==> src/rtl/aes_round_sequencer.sv <==
// Control sequencer for an iterative AES-128 round datapath: walks LOAD, nine full
// rounds and the final round, emitting Rcon, round index and strobes, then holds the result.
module aes_round_sequencer #(
  parameter int NR = 10
) (
  input  logic       clk,
  input  logic       rst,
  input  logic       engine_start,
  output logic       engine_done,
  output logic       busy,
  output logic       ld_state,
  output logic       key_ld,
  output logic       round_en,
  output logic       skip_mix,
  output logic       key_en,
  output logic [7:0] rcon,
  output logic [3:0] round_idx,
  output logic       out_valid,
  input  logic       out_ready
);

  typedef enum logic [2:0] {IDLE, LOAD, ROUND, FINAL, HOLD} state_e;

  state_e     state_q, state_d;
  logic [3:0] round_idx_q, round_idx_d;
  logic [7:0] rcon_q, rcon_d;

  always_ff @(posedge clk) begin
    if (rst) begin
      state_q     <= IDLE;
      round_idx_q <= 4'h0;
      rcon_q      <= 8'h00;
    end else begin
      state_q     <= state_d;
      round_idx_q <= round_idx_d;
      rcon_q      <= rcon_d;
    end
  end

  always_comb begin
    state_d     = state_q;
    round_idx_d = round_idx_q;
    rcon_d      = rcon_q;
    case (state_q)
      IDLE: begin
        round_idx_d = 4'h0;
        if (engine_start) state_d = LOAD;
      end
      LOAD: begin
        state_d     = ROUND;
        round_idx_d = 4'h1;
        rcon_d      = 8'h01;
      end
      ROUND: begin
        round_idx_d = round_idx_q + 4'd1;
        // xtime: multiply by x in GF(2^8); gives the 80 -> 1B -> 36 wrap
        rcon_d      = {rcon_q[6:0], 1'b0} ^ (rcon_q[7] ? 8'h1B : 8'h00);
        if (round_idx_q == 4'(NR - 1)) state_d = FINAL;
      end
      FINAL: state_d = HOLD;
      HOLD: begin
        if (out_ready) begin
          state_d     = IDLE;
          round_idx_d = 4'h0;
        end
      end
      default: state_d = IDLE;
    endcase
  end

  assign busy      = (state_q != IDLE);
  assign ld_state  = (state_q == LOAD);
  assign key_ld    = (state_q == LOAD);
  assign round_en  = (state_q == ROUND) || (state_q == FINAL);
  assign key_en    = (state_q == ROUND) || (state_q == FINAL);
  assign skip_mix  = (state_q == FINAL);
  assign out_valid = (state_q == HOLD);
  assign rcon      = round_en ? rcon_q : 8'h00;
  assign round_idx = round_idx_q;
  // A reset in the handshake cycle abandons the result, so no done pulse escapes.
  assign engine_done = (state_q == HOLD) && out_ready && !rst;

endmodule

==> config.mk <==
export PLATFORM = asap7
export DESIGN_NAME = aes_round_sequencer
export DESIGN_NICKNAME = d
export VERILOG_FILES = /design/src/rtl/aes_round_sequencer.sv
export SDC_FILE = /design/constraint.sdc
export NUM_CORES = 1
export LEC_CHECK = 0
export ABC_CLOCK_PERIOD_IN_PS = 220
export BUFFER_PORTS_ARGS = -buffer_cell BUFx2_ASAP7_75t_R
export CORE_MARGIN = 0.75
export CORE_UTILIZATION = 45
export CORNER = TC
export CTS_CLUSTER_DIAMETER = 20
export DETAILED_ROUTE_END_ITERATION = 12
export PLACE_DENSITY = 0.7
export SKIP_LAST_GASP = 1
export SLEW_MARGIN = 5
export SYNTH_ARGS = -nofsm -noshare
export SYNTH_HDL_FRONTEND = slang
export SYNTH_SLANG_ARGS = --single-unit
export TNS_END_PERCENT = 20
==> constraint.sdc <==
# times in ps, capacitances in fF
create_clock -name clk -period 220 [get_ports clk]
set_input_delay 44 -clock clk [delete_from_list [all_inputs] [get_ports clk]]
set_output_delay 44 -clock clk [all_outputs]
set_load 1 [all_outputs]
==> summary.md, run 1 <==
| Metric | Value |
|---|---|
| Outcome | `finished, violations left` |
| Failing checks | `setup timing` |
| Die height | `around 6.8 um` |
| Tightest Pin Transition | `between 50 and 60 ps` |
| CTS Root Buffer Type | `BUFx2` |
| Routed wire length | `approximately 230 um` |
| Synth Warn # | `1` |
| Core Area | `roughly 27 um2` |
| Setup WS pre-CTS | `-1.54 ps` |
| Port Buffer Count | `23` |
| M3 WL | `106 um` |
| HPWL after DPL | `roughly 180 um` |
| Reg clk slew, reported paths | `around 28 ps` |
| Vias per cell | `~5.6` |
| Drc violations | `0` |
| Gate power share | `~22%` |
| Top delay family on crit path | `flip-flops` |
| Clock sinks | `15` |
| Largest net degree at the start of global routing | `10` |
| Layout Cells excl Fill | `170` |
| Synthesized instance count | `~100` |
| CP max stage cell | `DFFHQNx1` |
| CTS tree | `built` |
| Cell Area, Placed | `~15 um2` |
| Max Used Layer | `M5` |
| Seq/Total Area, Yosys | `35.2%` |
| CP Cell Sequence | `AND3x2 > AND3x1 > BUFx2` |
| CP Capture Type | `primary output` |
| Die X | `between 6 and 7 um` |
| CTS buffer count | `3` |
| Psw | `between 0.04 and 0.05 mW` |
| Critical path launch point type | `register` |
| Hold WS | `approximately 33 ps` |
| M2 WL | `around 95 um` |
| Core Rows | `19` |
| Initial core utilization | `approximately 46%` |
| Pre-antenna DRT Iters | `2` |
| Critical path buffers and inverters | `1` |
| Mean Syn Cell Area | `roughly 0.12 um2` |
| Post-Place Cells | `between 150 and 200` |
| Sw frac | `28.9%` |
| Critical path class | `reg -> out` |
| Maximum root-to-sink buffer count | `2` |
| Total track usage | `about 6.5%` |
| Mapped cell area | `12.4 um2` |
| Worst skew pair latency | `approximately 43 ps` |
| Post-DR wirelength/cell | `roughly 1.3 um` |
| RSZ-0062 raised after global routing | `true` |
| Max Clk Rate | `approximately 4000 MHz` |
| Sequential Power Share | `51.6%` |
| Syn Nets | `106` |
| Fin nets | `between 100 and 150` |
| Crit path largest cell delay | `approximately 76 ps` |
| Synth cell types | `26` |
| Routed via count | `948` |
| Vias in the first global route | `~900` |
| Max Cap Viol | `0` |
| Post-route ant nets | `0` |
| Peak supply drop | `around 4.5 mV` |
| Final Total Pwr | `between 0.15 and 0.2 mW` |
| # diodes | `0` |
| Die area | `roughly 46 um2` |
| Min Clock Period, post-route | `between 200 and 300 ps` |
| Fraction of layout cells with a size suffix above 1 | `a little under half` |
| Global route overflow | `0` |
| Clock share of power | `between 20% and 30%` |
| Internal | `0.122 mW` |
| Arr. time, crit path | `about 210 ps` |
| Final setup viols | `25` |
| Drt initial violations | `21` |
| Final worst setup slack | `-31.0 ps` |
| CP max FO | `4` |
| I/O Pins | `24` |
| Final RePlAce weighted congestion | `~0.49` |
| Design Area, Final | `roughly 16 um2` |
| Setup TNS | `-423 ps` |
| Pwr dens | `about 11000 mW/mm2` |
| Final hold violation count | `0` |
| Hold WC Path Type | `in -> reg` |
| Area delta synth->final | `28.1%` |
| WL M4 | `16 um` |
| Seq cells post-synth | `15` |
| Fin. max-slew vios | `0` |
| Worst slew margin | `roughly 82%` |
| Data required, critical path | `roughly 180 ps` |
| Fin crit share | `114%` |
| Pleak | `roughly 17 nW` |
| Util after Layout | `between 50% and 60%` |
| Filler cells | `between 150 and 200` |
| H-tree depth | `1` |
| Clock skew | `~2.8 ps` |
| First-pass GRT wire length | `363 um` |
[cells in the mapped netlist, drive strengths merged]
master   n  share of area, %
AOI22    1               1.2
AOI21    7               6.6
OA211    1              0.94
OR3      2               1.4
AND5     1              0.94
OR2      4               2.8
INV     13               5.4
AND2     3               2.1
BUF      8               6.7
OA21     2               1.6
XOR2     4               5.2
AND4     2               1.8
NAND2    4               2.8
NOR2     7               4.9
AO32     2               2.0
AO21    15                11
AND3    11               7.9
DFFHQN  15                35
[repair_timing]
action,4_1_cts,5_1_grt
setup buffers,3,1
hold buffers,0,0
resized for setup,7,2
pin swaps,1,1
endpoints found under the setup margin,16,28
[state kept, by name (all words and copies together), names as in the netlist]
register,flops
state_q,3
round_idx,4
rcon_q,8
[routing by layer]
layer,GRT usage (%),vias to the layer above
M3,12.6,49
M7,0,-
M1,-,398
M5,2.91,0
M2,14.4,486
M4,2.04,15
M6,0,0
[power by group through the flow]
stage | logic [mW] | registers [mW] | clock network [mW]
2_1_floorplan | 0.0324 | 0.0897 | 0
3_3_place_gp | 0.0357 | 0.0918 | 0
3_5_place_dp | 0.0361 | 0.0919 | 0
4_1_cts | 0.0381 | 0.0885 | 0.0448
5_1_grt | 0.0402 | 0.0887 | 0.0474
6_report | 0.0382 | 0.0884 | 0.0446
[path summary, 6_finish.rpt]
check,start,end,slack (ps),cells after the start
setup reg to reg,state_q[1],rcon_q[0],-12,5
hold / removal,engine_start,state_q[0],33,3
hold reg to reg,rcon_q[1],rcon_q[1],72,2
setup / recovery,state_q[1],engine_done,-31,3
[worst min-delay path, stage by stage]
cell,delay [ps]
BUFx2,15
AO21x1,19
AND4x2,18
[cell families after synthesis]
family / synth area share, %
buf+inv: 12.1
simple gates: 24.6
compound gates: 23.0
flops: 35.2
xor+xnor: 5.16
[cell usage in the layout (no fill, tap or decap)]
cell,count
INVx5,1
NAND2x2,1
AND3x2,1
AND4x2,1
BUFx3,15
INVx1,8
DFFHQNx2,1
AND2x2,3
NAND2x1,3
NOR2x1,7
BUFx6f,2
INVx2,4
AO32x1,1
BUFx2,21
AO21x2,1
AOI22x1,1
OR3x1,2
AO32x2,1
XOR2x2,4
AND5x1,1
AND4x1,1
AOI21x1,7
OR2x2,4
OA211x2,1
AND3x1,10
OA21x2,2
DFFHQNx1,14
AO21x1,14
[area by class of cell]
cell class / count / area (um2) / area share [%]
Tap cell: 38 / 1.11 / 6.95
Sequential cell: 15 / 4.39 / 27.5
Inverter: 13 / 0.685 / 4.30
Timing Repair Buffer: 34 / 2.84 / 17.8
Clock buffer: 4 / 0.292 / 1.83
Multi-Input combinational cell: 66 / 6.62 / 41.5
Power figures use the tool's default switching activity.
==> run 2, diff against run 1 <==
--- a/config.mk
+++ b/config.mk
@@ -12,6 +12,7 @@
 export CORNER = TC
 export CTS_CLUSTER_DIAMETER = 20
 export DETAILED_ROUTE_END_ITERATION = 12
+export MAX_ROUTING_LAYER = M5
 export PLACE_DENSITY = 0.7
 export SKIP_LAST_GASP = 1
 export SLEW_MARGIN = 5
==> run 2 against run 1 <==
The flow still finishes with violations (setup timing). Combinational power grew 2%. Register-to-register slack barely moved. First-iteration DRC count is 48% lower. Hold slack got worse by 0.054 ps. Sequential share of layout area barely moved. Total power rose by 0.37%. Non-clock buffer count decreased by 1. Sequential cell count is the same. Largest power group unchanged. Final cell count shrank 0.59%. Clock power about the same. Wire length increased by 1.3%. Maximum frequency rose by 1.2%.
==> summary.md, run 2 (synthesis gave the netlist of run 1 again) <==
| Metric | Value |
|---|---|
| Core Rows | `19` |
| Largest register FFs | `8` |
| HPWL after DPL | `between 150 and 200 um` |
| Arr. time, crit path | `a little over 200 ps` |
| Most frequent cells in the layout | `BUFx2 (21), AO21x1 (14), BUFx3 (14), DFFHQNx1 (13), AND3x1 (10)` |
| Final RePlAce weighted congestion | `roughly 0.54` |
| CP max FO | `7` |
| CP Capture Type | `primary output` |
| Core Area | `between 20 and 30 um2` |
| Clock skew | `around 2.8 ps` |
| Hold WS | `32.8 ps` |
| Critical path launch point type | `register` |
| Top delay family on crit path | `flip-flops` |
| Reg with most FFs | `rcon_q` |
| Clock sinks | `15` |
| Cell Area, Placed | `about 15 um2` |
| Critical path buffers and inverters | `2` |
| CTS Root Buffer Type | `BUFx2` |
| Hold WC Path Type | `in -> reg` |
| CTS tree | `built` |
| CP Cell Sequence | `BUFx6f > NAND2x2 > NOR2x1 > BUFx3` |
| Drt initial violations | `11` |
| Worst skew pair latency | `43 ps` |
| Post-DR wirelength/cell | `~1.4 um` |
| Reg clk slew, reported paths | `27 ps` |
| Post-Place Cells | `roughly 160` |
| Pre-antenna DRT Iters | `2` |
| Layout Cells excl Fill | `169` |
| Pleak | `about 17 nW` |
| Peak supply drop | `4.52 mV` |
| Die X | `between 6 and 7 um` |
| Min Clock Period, post-route | `approximately 250 ps` |
| Design Area, Final | `16.0 um2` |
| Area delta synth->final | `28.4%` |
| Die area | `approximately 46 um2` |
| Fraction of layout cells with a size suffix above 1 | `between 40% and 50%` |
| Max Clk Rate | `between 4000 and 5000 MHz` |
| Most common cell after layout, fill and taps aside | `BUFx2` |
| I/O Pins | `24` |
| Final worst setup slack | `-27.9 ps` |
| Fin. max-slew vios | `0` |
| Data required, critical path | `about 180 ps` |
| Fin nets | `136` |
| Routed wire length | `around 230 um` |
| Tightest Pin Transition | `between 40 and 50 ps` |
| Failing checks | `setup timing` |
| Maximum root-to-sink buffer count | `2` |
| Setup TNS | `-407 ps` |
| CTS buffer count | `3` |
| Final setup viols | `25` |
| Vias per cell | `between 5 and 6` |
| Post-route ant nets | `0` |
| Pwr dens | `around 11000 mW/mm2` |
| Largest net degree at the start of global routing | `10` |
| Crit path largest cell delay | `roughly 70 ps` |
| First-pass GRT wire length | `between 300 and 400 um` |
| Outcome | `finished, violations left` |
| Setup WS pre-CTS | `-1.53 ps` |
| H-tree depth | `1` |
| Final hold violation count | `0` |
| CP max stage cell | `DFFHQNx1` |
| RSZ-0062 raised after global routing | `true` |
| Global route overflow | `0` |
| Max Cap Viol | `0` |
| Routed via count | `between 900 and 1000` |
| Drc violations | `0` |
| Worst slew margin | `a little under nine tenths` |
| Die height | `a little under 7 um` |
| Critical path class | `reg -> out` |
| Fin crit share | `113%` |
| Total track usage | `8.95%` |
| Initial core utilization | `approximately 46%` |
| Vias in the first global route | `a little under 1000` |
| # diodes | `0` |
| Port Buffer Count | `23` |
==> run 2: cell types whose count changed in the layout (fill, tap and decap cells not counted), sizes merged <==
cell and delta:
BUF -1
==> run 2: routing by layer <==
layer | track usage (%) | routed length, um | vias up
M7 | - | 0 | -
M6 | - | 0 | 0
M5 | 2.81 | 10 | 0
M4 | 1.84 | 14 | 14
M3 | 13.8 | 113 | 37
M2 | 15.0 | 92 | 496
M1 | - | - | 396
==> run 2: final cells by class <==
cell class | count | area (um2)
timing repair buffer | 33 | 2.76
inverter | 13 | 0.685
tap | 38 | 1.11
sequential | 15 | 4.40
fill | 161 | 10.9
clock buffer | 4 | 0.292
multi-input combinational | 66 | 6.72
==> run 2: final timing paths <==
kind                 from    endpoint  slack, ps  cells past startpoint
max            state_q[2]     rcon[5]        -28                      4
min          engine_start  state_q[0]         33                      3
max reg2reg    state_q[1]   rcon_q[0]        -13                      5
min reg2reg     rcon_q[1]   rcon_q[1]         73                      2
==> run 2: metrics by stage <==
stage / util, % / total power, mW
6_report: 59.4 / 0.172
4_1_cts: 58.7 / 0.171
2_1_floorplan: - / 0.122
3_5_place_dp: 56.3 / 0.128
3_3_place_gp: 56.3 / 0.128
5_1_grt: 59.4 / 0.178
==> run 2: where the power goes <==
| group | internal [mW] | total, mW | switching (mW) | leakage (nW) |
|---|---|---|---|---|
| clock network | 0.0185 | 0.0443 | 0.0258 | 0.273 |
| registers | 0.0848 | 0.0886 | 0.00385 | 3.41 |
| logic | 0.0188 | 0.0389 | 0.0201 | 12.8 |
==> run 2: worst register-to-register path: cells and delay by family, from the launching register on <==
family | cells | stage delay, ps
flip-flops | 1 | 78
buffers and inverters | 2 | 50
AO/OA/AOI/OAI | 2 | 50
XOR/XNOR | 1 | 47
==> run 2: repair_timing <==
action	CTS	global route
resized for setup	3	8
hold buffers	0	0
pin swaps	2	2
endpoints found under the setup margin	16	28
setup buffers	3	0
endpoints found under the hold margin	0	0
